[src/rtl/spin_ctrl.sv]
// rtl/spin_ctrl.sv - LED ring spinner: random target, constant-speed laps, deceleration, result hold
module spin_ctrl #(
  parameter int BASE_DIV    = 1_000_000,
  parameter int SLOW_INC    = 250_000,
  parameter int SPIN_ROUNDS = 3,
  parameter int SHOW_CYCLES = 50_000_000
) (
  input  logic        clk_i,
  input  logic        rst_i,
  input  logic        start_i,
  input  logic [3:0]  rnd_i,
  output logic        rng_en_o,
  output logic [15:0] led_o,
  output logic        busy_o,
  output logic        done_o,
  output logic [3:0]  result_o
);
  localparam int MAX_PERIOD = BASE_DIV + 31 * SLOW_INC;
  localparam int PW         = $clog2(MAX_PERIOD + 1);
  localparam int SPIN_STEPS = 16 * SPIN_ROUNDS;
  localparam int SW_RAW     = $clog2(SPIN_STEPS + 1);
  localparam int SW         = (SW_RAW > 5) ? SW_RAW : 5;
  localparam int HW         = $clog2(SHOW_CYCLES + 1);

  typedef enum logic [1:0] {S_IDLE, S_SPIN, S_SLOW, S_SHOW} state_t;

  state_t          r_state, w_state_nx;
  logic [3:0]      r_pos, w_pos_nx;
  logic [3:0]      r_target, w_target_nx;
  logic [PW-1:0]   r_period, w_period_nx;
  logic [PW-1:0]   r_cnt, w_cnt_nx;
  logic [SW-1:0]   r_steps, w_steps_nx;
  logic [SW-1:0]   r_slow_steps, w_slow_steps_nx;
  logic [HW-1:0]   r_show_cnt, w_show_cnt_nx;
  logic [3:0]      r_result, w_result_nx;
  logic            w_done_nx;
  logic            r_start_q, r_done, r_busy, r_rng_en;
  logic [15:0]     r_led;

  logic            w_start_edge;
  logic            w_step_end;
  logic [3:0]      w_pos_inc;
  logic [3:0]      w_diff;

  assign w_start_edge = start_i & ~r_start_q;
  assign w_step_end   = (r_cnt == r_period - PW'(1));
  assign w_pos_inc    = r_pos + 4'd1;
  // Distance to target is taken modulo 16 so the slow phase always has 16..31 steps
  assign w_diff       = r_target - w_pos_inc;

  always_comb begin
    w_state_nx      = r_state;
    w_pos_nx        = r_pos;
    w_target_nx     = r_target;
    w_period_nx     = r_period;
    w_cnt_nx        = r_cnt;
    w_steps_nx      = r_steps;
    w_slow_steps_nx = r_slow_steps;
    w_show_cnt_nx   = r_show_cnt;
    w_result_nx     = r_result;
    w_done_nx       = 1'b0;
    case (r_state)
      S_IDLE: begin
        if (w_start_edge) begin
          w_target_nx = rnd_i;
          w_state_nx  = S_SPIN;
          w_period_nx = PW'(BASE_DIV);
          w_cnt_nx    = '0;
          w_steps_nx  = '0;
        end
      end
      S_SPIN, S_SLOW: begin
        if (w_step_end) begin
          w_cnt_nx   = '0;
          w_pos_nx   = w_pos_inc;
          w_steps_nx = r_steps + SW'(1);
          if (r_state == S_SPIN) begin
            if (r_steps + SW'(1) == SW'(SPIN_STEPS)) begin
              w_state_nx      = S_SLOW;
              w_period_nx     = PW'(BASE_DIV + SLOW_INC);
              w_steps_nx      = '0;
              w_slow_steps_nx = SW'(16) + SW'(w_diff);
            end
          end else if (r_steps + SW'(1) == r_slow_steps) begin
            w_state_nx    = S_SHOW;
            w_result_nx   = r_target;
            w_done_nx     = 1'b1;
            w_show_cnt_nx = '0;
          end else begin
            w_period_nx = r_period + PW'(SLOW_INC);
          end
        end else begin
          w_cnt_nx = r_cnt + PW'(1);
        end
      end
      S_SHOW: begin
        if (r_show_cnt == HW'(SHOW_CYCLES - 1)) begin
          w_state_nx = S_IDLE;
        end else begin
          w_show_cnt_nx = r_show_cnt + HW'(1);
        end
      end
      default: w_state_nx = S_IDLE;
    endcase
  end

  always_ff @(posedge clk_i or negedge rst_i) begin
    if (!rst_i) begin
      r_state      <= S_IDLE;
      r_pos        <= 4'd0;
      r_target     <= 4'd0;
      r_period     <= '0;
      r_cnt        <= '0;
      r_steps      <= '0;
      r_slow_steps <= '0;
      r_show_cnt   <= '0;
      r_result     <= 4'd0;
      r_start_q    <= 1'b0;
      r_done       <= 1'b0;
      r_busy       <= 1'b0;
      r_rng_en     <= 1'b1;
      r_led        <= 16'h0001;
    end else begin
      r_state      <= w_state_nx;
      r_pos        <= w_pos_nx;
      r_target     <= w_target_nx;
      r_period     <= w_period_nx;
      r_cnt        <= w_cnt_nx;
      r_steps      <= w_steps_nx;
      r_slow_steps <= w_slow_steps_nx;
      r_show_cnt   <= w_show_cnt_nx;
      r_result     <= w_result_nx;
      r_start_q    <= start_i;
      r_done       <= w_done_nx;
      r_busy       <= (w_state_nx != S_IDLE);
      r_rng_en     <= (w_state_nx == S_IDLE);
      r_led        <= 16'h0001 << w_pos_nx;
    end
  end

  assign rng_en_o = r_rng_en;
  assign led_o    = r_led;
  assign busy_o   = r_busy;
  assign done_o   = r_done;
  assign result_o = r_result;
endmodule

[config.mk]
export PLATFORM = ihp-sg13g2
export DESIGN_NAME = spin_ctrl
export DESIGN_NICKNAME = d
export VERILOG_FILES = /design/src/rtl/spin_ctrl.sv
export SDC_FILE = /design/constraint.sdc
export NUM_CORES = 1
export LEC_CHECK = 0
export BUFFER_PORTS_ARGS = -buffer_cell sg13g2_buf_2
export CORE_ASPECT_RATIO = 1.2
export CORE_MARGIN = 18
export CORE_UTILIZATION = 55
export CTS_BUF_LIST = sg13g2_buf_4 sg13g2_buf_8
export DETAILED_ROUTE_END_ITERATION = 6
export PLACE_DENSITY = 0.76
export RECOVER_POWER = 100
export SLEW_MARGIN = 20
export SYNTH_ARGS = -nofsm -noshare
export SYNTH_HDL_FRONTEND = slang
export SYNTH_SLANG_ARGS = --single-unit
[constraint.sdc]
create_clock -name clk_i -period 1.9 [get_ports clk_i]
set_input_delay 0.475 -clock clk_i [delete_from_list [all_inputs] [get_ports clk_i]]
set_output_delay 0.475 -clock clk_i [all_outputs]
set_load 0.05 [all_outputs]
==> results of run 1 <==
## worst max-delay path: cells and delay by family, from the launching register on
kind | cells | cell delay [ns]
xor+xnor | 1 | 0.14
buf+inv | 4 | 0.43
simple gates | 6 | 0.72
compound gates | 2 | 0.45
flops | 1 | 0.19
## cells in the mapped netlist, types with 5 or more instances
| library cell | instances | area share (%) |
|---|---|---|
| dfrbpq_1 | 115 | 46 |
| nand2_1 | 67 | 4.0 |
| o21ai_1 | 56 | 4.1 |
| nor2_1 | 55 | 3.2 |
| a21oi_1 | 50 | 3.7 |
| buf_1 | 50 | 3.0 |
| inv_1 | 38 | 1.7 |
| nand3_1 | 33 | 2.4 |
| xor2_1 | 31 | 3.7 |
| nand4_1 | 30 | 2.7 |
| xnor2_1 | 30 | 3.5 |
| nand2b_1 | 22 | 1.6 |
| nor4_1 | 22 | 1.9 |
| nor3_1 | 19 | 1.4 |
| and2_1 | 17 | 1.3 |
| a21o_1 | 15 | 1.5 |
| mux2_1 | 15 | 2.2 |
| nor2b_1 | 12 | 0.89 |
| nand3b_1 | 10 | 1.0 |
| or3_1 | 10 | 1.0 |
| buf_2 | 9 | 0.66 |
| or2_1 | 9 | 0.66 |
| and3_1 | 8 | 0.83 |
| and4_1 | 8 | 0.94 |
| a221oi_1 | 7 | 0.83 |
| buf_4 | 6 | 0.71 |
| a21oi_2 | 5 | 0.59 |
| buf_8 | 5 | 0.96 |
| or4_1 | 5 | 0.59 |
## layer usage
metal,vias to the layer above,global-route usage (%)
Metal5,-,0
Metal4,2,0.688
Metal3,354,12.9
Metal2,2998,27.3
Metal1,3163,-
## registers in the layout, indices dropped and copies added, names as in the netlist, 4 cells and up
name / cells
r_target: 4
r_pos: 4
r_slow_steps: 5
r_steps: 6
r_period: 20
led_o: 16
r_cnt: 24
r_show_cnt: 26
result_o: 4
## path summary, 6_finish.rpt
path	from	to	slack (ns)	cells after the start
worst min-delay path	r_show_cnt[15]	r_show_cnt[15]	0.32	2
worst max register to register	r_period[11]	r_period[20]	-0.15	13
worst max-delay path	r_period[11]	r_period[20]	-0.15	13
max in group asynchronous	rst_i	r_cnt[22]	0.84	3
worst min register to register	r_show_cnt[15]	r_show_cnt[15]	0.32	2
min in group asynchronous	rst_i	led_o[5]	0.52	1
## metrics by stage
stage,util (%),instances
finish,69.3,978
global route,69.3,978
CTS,67.3,961
detailed placement,59.4,875
global placement,59.4,875
floorplan,-,781
## logic make-up (layout without fill, tap and decap cells)
group,count (synthesis),count (layout),share of synthesized area [%]
buf+inv,109,306,7.02
mux,15,15,2.21
simple gates,342,342,26.4
compound gates,139,139,11.4
xor+xnor,61,61,7.20
flops,115,115,45.8
## power by group
group	switching, W	internal, W
combinational	0.0000370	0.0000109
clock	0.000906	0.00190
sequential	0.000000255	0.00321
## layout make-up
class / count / area, sq um
fill: 1012 / 6790
sequential: 115 / 5640
timing repair buffer: 205 / 2040
multi-input combinational: 557 / 6170
clock inverter: 13 / 70.8
clock buffer: 49 / 1160
inverter: 39 / 218
## repair_timing
item                                    in CTS  in global routing
gates resized for setup                     67                 57
setup buffers                               25                 20
pin swaps                                   46                 35
endpoints found under the setup margin     103                109
==> metrics.md, run 1 <==
| Metric | Value |
|---|---|
| DRT Metal2 WL | 14400 um |
| Final nets | 974 |
| Slew headroom | 86.4% |
| Metal3 WL post-DR | 9290 um |
| Period Utilization, post-route | 108% |
| Final hold slack | 0.320 ns |
| Die Height | 200 um |
| Max-slew violations | 0 |
| Clock Skews | roughly 0.011 ns |
| I/O Pins | 30 |
| Total power | 0.00606 W |
| Outcome | finished, violations left |
| CTS H-tree lvls | 5 |
| GR Overflow Total | 0 |
| Via count | 6517 |
| Synthesized instance count | between 700 and 800 |
| Die width | ~170 um |
| DR vias/cell | 6.66 |
| WP data arrival | 2.23 ns |
| CTS sink cnt | roughly 120 |
| Critical path, cell by cell | buf_2 -> xor2_1 -> a221oi_1 -> nand2_1 -> nand2b_1 -> nor4_2 -> buf_2 -> nand4_1 -> buf_4 -> a21o_2 -> buf_1 -> nor4_2 -> or3_1 |
| Max-fanout violation count | 1 |
| Final Instance Area | 0.0153 sq mm |
| Final hold vios | 0 |
| CTS Hold Bufs | 0 |
| Starting density of the core | about 56% |
| Final WL | approximately 26000 um |
| Clock Pin Slew Worst Setup and Hold Paths | 0.03 ns |
| CP Class | flop to flop |
| Max-capacitance violation count | 0 |
| CTS tree | done |
| Slew @ Worst Pin | around 0.34 ns |
| Maximum vdd drop | 4940 uV |
| Clk root buf | buf_8 |
| Max Clock Freq | between 0.4 and 0.5 GHz |
| Placed Area | 0.0131 sq mm |
| PortBufs | 29 |
| DP Wirelength | 17600 um |
| Final setup viols | 102 |
| Overall routing resource usage | under 10% |
| Net Count, Synth | slightly below 800 |
| Crit path max-delay cell type | a221oi_1 |
| Clock latency at the later pin of the worst-skew pair | 0.30 ns |
| Worst setup margin | -0.149 ns |
| Register area share after synthesis | 45.8% |
| Failing checks | max-fanout violations, negative setup slack |
| Antenna violations before repair | 0 |
| CTS Buf Count | 49 |
| Drt initial violations | 609 |
| DRT antenna net count | 0 |
| Area Overhead vs Synth | 24.3% |
| CP endpoint kind | flop |
| Core Area | 0.0221 sq mm |
| Commonest non-fill, non-tap cell in the layout | buf_1 |
| Global-route wire length before repair | 39800 um |
| HP Class | flop to flop |
| DRC Markers | 0 |
| Layout cell share with drive strength beyond 1 | 21.2% |
| CP max FO | 7 |
| CP Launch Type | flop |
| Num rows | 43 |
| Well Taps | 0 |
| Cell Area, Synth | 0.0123 sq mm |
| Yosys reg bits | 115 |
| Worst path max stage delay | roughly 0.25 ns |
| Synth Area per Inst | 15.7 sq um |
| DR WL Metal4 | 1900 um |
| Lkg Pwr | 539 nW |
| RePlAce Congestion | 0.437 |
| Netlist cell types | 39 |
| RSZ-0062 raised after global routing | true |
| Die area | 0.0345 sq mm |
| Setup TNS | -8.08 ns |
| Crit path required time | 2.08 ns |
| Post-Place Setup Slack | -0.206 ns |
| Vias in the first global route | 6135 |
| Clock Tree Buf Depth | 3 |
| Routed len/inst | 26.1 um |
| Most frequent cells in the layout | buf_1, dfrbpq_1, buf_8, nand2_1, o21ai_1 |
| Highest metal used | Metal5 |
| Largest net degree at the start of global routing | 17 |
| Yosys warns | 1 |
| DRT Pass-1 Iters | 5 |
| N_diodes | 0 |
| PwrDens | 396 mW/mm^2 |
| Post-layout min period | 2.05 ns |
| Main flop type after synthesis | dfrbpq_1 |
No activity file was read; power rests on OpenSTA's default activity.
==> inputs of run 2 (changes only) <==
--- a/config.mk
+++ b/config.mk
@@ -11,7 +11,7 @@
 export CORE_UTILIZATION = 55
 export CTS_BUF_LIST = sg13g2_buf_4 sg13g2_buf_8
 export DETAILED_ROUTE_END_ITERATION = 6
-export PLACE_DENSITY = 0.76
+export PLACE_DENSITY = 0.75
 export RECOVER_POWER = 100
 export SLEW_MARGIN = 20
 export SYNTH_ARGS = -nofsm -noshare
==> run 2 against run 1 <==
The flow still finishes with violations (max-fanout violations, negative setup slack). Power is 0.14% higher. Worst hold slack worse by 0.0063 ns. Sequential power hardly changed. Sequential share of layout area is 0.50 points lower. Via count is 2.1% higher. Non-clock buffer count is 14 higher. First-iteration DRC count is 9.5% lower. Die area stayed put. Clock skew hardly changed. Flip-flop and latch count stayed put. Global-route usage is 0.11 points higher. Critical endpoint is now r_period[13].
==> metrics.md, run 2 (same netlist as run 1, synthesis figures left out) <==
| Metric | Value |
|---|---|
| Outcome | finished, violations left |
| Failing checks | max-fanout violations, negative setup slack |
| PortBufs | 29 (unchanged) |
| CP Class | flop to flop |
| Num rows | 43 (unchanged) |
| DR WL Metal4 | 2340 um (+23%) |
| Clock Pin Slew Worst Setup and Hold Paths | 0.02 ns (about the same) |
| Max Clock Freq | 0.464 GHz (-4.9%) |
| Commonest non-fill, non-tap cell in the layout | buf_1 |
| GR Overflow Total | 0 (unchanged) |
| HP Class | flop to flop |
| Overall routing resource usage | 9.92% (+0.11 points) |
| Biggest register | r_show_cnt |
| CTS Buf Count | 49 (unchanged) |
| Max FFs per register | 26 (unchanged) |
| WP data arrival | 2.33 ns (+0.10 ns) |
| DRT antenna net count | 0 (unchanged) |
| Worst setup margin | -0.255 ns (-0.106 ns) |
| CP max FO | 7 (unchanged) |
| Die area | 0.0345 sq mm (unchanged) |
| Post-Place Setup Slack | -0.170 ns (+0.0362 ns) |
| CTS tree | done |
| Die width | 173 um (unchanged) |
| Max-slew violations | 0 (unchanged) |
| Die Height | 200 um (unchanged) |
| Final nets | 988 (+1.4%) |
| Final WL | 26100 um (+2.2%) |
| N_diodes | 0 (unchanged) |
| Final Instance Area | 0.0155 sq mm (+1.4%) |
| RePlAce Congestion | 0.471 (+7.6%) |
| Vias in the first global route | 6311 (+2.9%) |
| DRC Markers | 0 (unchanged) |
| CP Launch Type | flop |
| Layout cell share with drive strength beyond 1 | 22.0% (+0.81 points) |
| Via count | 6654 (+2.1%) |
| Clk root buf | buf_8 |
| Clock Tree Buf Depth | 3 (unchanged) |
| Top flop regs | r_show_cnt (26), r_cnt (24), r_period (20) |
| Crit path required time | 2.07 ns (about the same) |
| Core Area | 0.0221 sq mm (unchanged) |
| I/O Pins | 30 (unchanged) |
| PwrDens | 392 mW/mm^2 (-1.3%) |
| Final hold slack | 0.314 ns (-0.00631 ns) |
| CP endpoint kind | flop |
| Antenna violations before repair | 0 (unchanged) |
| DRT Pass-1 Iters | 5 (unchanged) |
| Clock latency at the later pin of the worst-skew pair | 0.30 ns (about the same) |
| Area Overhead vs Synth | 26.1% |
| Slew @ Worst Pin | 0.389 ns (+0.0487 ns) |
| Routed len/inst | 26.3 um (+0.73%) |
| RSZ-0062 raised after global routing | true |
| R2R Setup Slk | -0.26 ns (-0.11 ns) |
| Crit. Startpoint | r_period[5] |
| Slew headroom | 84.5% (-1.9 points) |
| Period Utilization, post-route | 113% (+5.6 points) |
| Clock Skews | 0.0102 ns (-0.000498 ns) |
| Post-layout util | 70.2% (+0.98 points) |
| DR vias/cell | 6.71 (+0.66%) |
| Max-capacitance violation count | 0 (unchanged) |
| HP Start | result_o[2] |
| Max-fanout violation count | 1 (unchanged) |
| Final setup viols | 102 (unchanged) |
| Well Taps | 0 (unchanged) |
| Drt initial violations | 551 (-9.5%) |
| Metal3 WL post-DR | 9430 um (+1.5%) |
| Reg-to-Reg Start | r_period[5] |
| Placed Area | 0.0131 sq mm (about the same) |
| CTS H-tree lvls | 5 (unchanged) |
| Lkg Pwr | 534 nW (-1.1%) |
| Post-layout min period | 2.16 ns (+0.106 ns) |
| Maximum vdd drop | 9470 uV (+92%) |
| Final hold vios | 0 (unchanged) |
| Global-route wire length before repair | 40100 um (+0.85%) |
| Most frequent cells in the layout | buf_1, dfrbpq_1, buf_8, nand2_1, o21ai_1 |
| Largest net degree at the start of global routing | 17 (unchanged) |
| Starting density of the core | 55.7% (unchanged) |
| CTS sink cnt | 115 (unchanged) |
| DRT Metal2 WL | 14300 um (-0.68%) |
| DP Wirelength | 17400 um (-0.99%) |
-- run 2: area by class of cell --
| type | instances | area [sq um] |
|---|---|---|
| clock buffer | 49 | 1160 |
| clock inverter | 13 | 70.8 |
| fill | 967 | 6570 |
| inverter | 39 | 216 |
| multi-input combinational | 557 | 6250 |
| sequential | 115 | 5640 |
| timing repair buffer | 219 | 2170 |
-- run 2: path summary, 6_finish.rpt --
check	endpoint	cells after the start
hold / removal	result_o[2]	1
min in group asynchronous	r_show_cnt[5]	1
hold reg to reg	result_o[2]	1
setup reg to reg	r_period[13]	12
setup / recovery	r_period[13]	12
max in group asynchronous	r_period[18]	3
-- run 2: power by group --
group / total [W] / internal, W / switching, W
clock: 0.00282 / 0.00190 / 0.000915
sequential: 0.00321 / 0.00321 / 0.000000293
combinational: 0.0000471 / 0.0000106 / 0.0000365
-- run 2: worst max-delay path: stages (launching register included) --
cell and delay, ns:
dfrbpq_2 0.19, nor4_2 0.20, buf_2 0.16, nand4_1 0.14, xnor2_1 0.18, nor4_2 0.21
and2_2 0.17, nand4_1 0.13, buf_4 0.12, a21o_2 0.20, buf_1 0.11, o21ai_1 0.13
o21ai_1 0.08
-- run 2: what timing repair did --
item	CTS	global route
setup buffers	47	19
pin swaps	31	50
hold buffers	0	0
setup endpoints to repair	96	110
hold endpoints to repair	0	0
resized for setup	50	92
-- run 2: through the flow --
stage / power [W] / std cells / setup TNS [ns]
finish: 0.00607 / 992 / -12.25
CTS: 0.00606 / 986 / -2.10
floorplan: 0.00323 / 781 / -0.349
global route: 0.00621 / 992 / -24.05
detailed placement: 0.00328 / 879 / -6.87
global placement: 0.00328 / 879 / -6.61
-- run 2: per-layer routing --
layer,global-route usage (%),share of wire (%),vias to the layer above
Metal5,0,0.29,-
Metal4,0.857,9.0,20
Metal3,13.0,36,356
Metal2,27.5,55,3092
Metal1,-,-,3186
==> inputs of run 3 (changes only) <==
--- a/config.mk
+++ b/config.mk
@@ -11,6 +11,7 @@
 export CORE_UTILIZATION = 55
 export CTS_BUF_LIST = sg13g2_buf_4 sg13g2_buf_8
 export DETAILED_ROUTE_END_ITERATION = 6
+export MAX_ROUTING_LAYER = Metal4
 export PLACE_DENSITY = 0.75
 export RECOVER_POWER = 100
 export SLEW_MARGIN = 20
==> run 3 against run 2 <==
The flow still finishes with violations (max-fanout violations, negative setup slack). Sequential share of layout area about the same. Sequential power barely moved. Routed wire length decreased by 1.3%. Utilization is essentially flat. Die area did not move. Critical path depth up 1. Count of clock-buffer cells in the layout unchanged. Clock power hardly changed. Via count fell by 1.4%. First-iteration DRC count decreased by 4.9%. Worst hold slack worse by 0.0019 ns. Largest cell class unchanged.
==> metrics.md, run 3 (same netlist as run 1, synthesis figures left out) <==
| Metric | Value |
|---|---|
| Fin cells | 999 (+0.71%) |
| Max-capacitance violation count | 0 (unchanged) |
| Outcome | finished, violations left |
| GR Overflow Total | 0 (unchanged) |
| Placed cell count | 879 (unchanged) |
| Worst setup margin | -0.201 ns (+0.0543 ns) |
| CTS H-tree lvls | 5 (unchanged) |
| N_diodes | 0 (unchanged) |
| Vias in the first global route | 6347 (+0.57%) |
| Lkg Pwr | 534 nW (+0.14%) |
| Starting density of the core | 55.7% (unchanged) |
| DRC Markers | 0 (unchanged) |
| Max-slew violations | 0 (unchanged) |
| Clock Pin Slew Worst Setup and Hold Paths | 0.02 ns (about the same) |
| Final setup viols | 96 (-5.9%) |
| CTS Buf Count | 49 (unchanged) |
| NetSw | 0.000933 W (-1.9%) |
| I/O Pins | 30 (unchanged) |
| Crit. Startpoint | r_period[4] |
| Post-layout min period | 2.10 ns (-0.0543 ns) |
| PwrDens | 390 mW/mm^2 (-0.28%) |
| Post-layout util | 70.2% (about the same) |
| CTS tree | done |
| Top flop regs | r_show_cnt (26), r_cnt (24), r_period (20) |
| HP Class | flop to flop |
| Num rows | 43 (unchanged) |
| CTS sink cnt | 115 (unchanged) |
| DRT antenna net count | 0 (unchanged) |
| CP endpoint kind | flop |
| Clock latency at the later pin of the worst-skew pair | 0.30 ns (about the same) |
| Clk pwr share | 46.2% (-0.2 points) |
| Reg-to-Reg Start | r_period[4] |
| HP Start | r_slow_steps[3] |
| Area Overhead vs Synth | 26.1% (about the same) |
| Most frequent cells in the layout | buf_1, dfrbpq_1, buf_8, nand2_1, o21ai_1 |
| Sequential share of power | 53.0% (+0.2 points) |
| Core Area | 0.0221 sq mm (unchanged) |
| DR WL Metal4 | 2050 um (-12%) |
| Max FFs per register | 26 (unchanged) |
| Max Clock Freq | 0.476 GHz (+2.6%) |
| Crit path required time | 2.07 ns (about the same) |
| Biggest register | r_show_cnt |
| Final hold vios | 0 (unchanged) |
| RePlAce Congestion | 0.585 (+24%) |
| Drt initial violations | 524 (-4.9%) |
| Power share of the combinational group | 0.8% (about the same) |
| Slew headroom | 85.2% (+0.73 points) |
| Slew @ Worst Pin | 0.371 ns (-0.0182 ns) |
| DR vias/cell | 6.56 (-2.1%) |
| Overall routing resource usage | 13.7% (+3.8 points) |
| PortBufs | 29 (unchanged) |
| DRT Pass-1 Iters | 5 (unchanged) |
| Well Taps | 0 (unchanged) |
| CP Class | flop to flop |
| CP Launch Type | flop |
| RSZ-0062 raised after global routing | true |
| Final nets | 995 (+0.71%) |
| Commonest non-fill, non-tap cell in the layout | buf_1 |
| CTS Hold Bufs | 0 (unchanged) |
| Metal3 WL post-DR | 9410 um (-0.29%) |
| Failing checks | max-fanout violations, negative setup slack |
| Clk root buf | buf_8 |
| Routed len/inst | 25.8 um (-2.0%) |
| WP data arrival | 2.27 ns (-0.06 ns) |
| Largest net degree at the start of global routing | 17 (unchanged) |
| Clock Skews | 0.00823 ns (-0.00200 ns) |
| Die area | 0.0345 sq mm (unchanged) |
| Maximum vdd drop | 11700 uV (+24%) |
| Int Pwr | 0.00512 W (unchanged) |
| CP max FO | 7 (unchanged) |
| Global-route wire length before repair | 40200 um (+0.29%) |
| Final WL | 25800 um (-1.3%) |
| Clock Tree Buf Depth | 3 (unchanged) |
| DRT Metal2 WL | 14300 um (+0.27%) |
| Via count | 6558 (-1.4%) |
| DP Wirelength | 17400 um (unchanged) |
| Die Height | 200 um (unchanged) |
| Die width | 173 um (unchanged) |
| Switching Share | 15.4% (-0.25 points) |
| Period Utilization, post-route | 111% (-2.9 points) |
| Antenna violations before repair | 0 (unchanged) |
| Max-fanout violation count | 1 (unchanged) |
| Layout cell share with drive strength beyond 1 | 21.3% (-0.65 points) |
## run 3: cell types whose count changed in the layout (fill, tap and decap cells not counted), sizes merged
| cell | change |
|---|---|
| buf | +7 |
## run 3: worst max-delay path, stage by stage (launching register included)
cell	delay, ns
dfrbpq_2	0.19
nor4_2	0.20
buf_2	0.16
buf_2	0.10
xnor2_1	0.08
a221oi_1	0.14
nor4_2	0.20
and2_2	0.17
nand4_1	0.13
buf_4	0.12
a21o_2	0.20
buf_1	0.11
o21ai_1	0.12
o21ai_1	0.07
## run 3: through the flow
stage                     area, sq um  worst slack, ns  setup TNS [ns]  total power, W  hold WS, ns
final                           15500           -0.201           -9.79         0.00605        0.312
after global routing            15500           -0.288          -19.14         0.00620        0.318
after CTS                       15000          -0.0715           -2.10         0.00606        0.311
after detailed placement        13100           -0.170           -6.87         0.00328        0.304
after global placement          13100           -0.188           -6.61         0.00328        0.297
after floorplan                 12300          -0.0417          -0.349         0.00323        0.282
## run 3: path summary, 6_finish.rpt
check	to	slack (ns)	depth (start not counted)
worst max register to register	r_period[13]	-0.20	13
max in group asynchronous	r_steps[3]	0.83	3
worst min-delay path	r_slow_steps[3]	0.31	2
worst min register to register	r_slow_steps[3]	0.31	2
min in group asynchronous	r_show_cnt[5]	0.48	1
worst max-delay path	r_period[13]	-0.20	13
## run 3: metal layers
layer,track usage (%),up-vias,share of wire [%]
Metal5,-,-,0
Metal4,0.974,0,8.0
Metal3,13.0,317,37
Metal2,27.3,3029,56
Metal1,-,3212,-
## run 3: layout make-up
cell class / instances / area [sq um]
fill: 966 / 6570
multi-input combinational: 557 / 6190
sequential: 115 / 5650
timing repair buffer: 226 / 2220
clock buffer: 49 / 1160
inverter: 39 / 214
clock inverter: 13 / 70.8
## run 3: power groups by stage
stage / logic [W] / registers, W / clock network, W
3_3_place_gp: 0.0000465 / 0.00323 / 0
3_5_place_dp: 0.0000484 / 0.00323 / 0
4_1_cts: 0.0000484 / 0.00321 / 0.00280
5_1_grt: 0.0000521 / 0.00321 / 0.00295
6_report: 0.0000472 / 0.00321 / 0.00280
2_1_floorplan: 0.00000140 / 0.00323 / 0
## run 3: what timing repair did
item	in CTS	in global routing
setup buffers	47	26
gates resized for setup	50	83
setup endpoints to repair	96	110
pin swaps	31	52
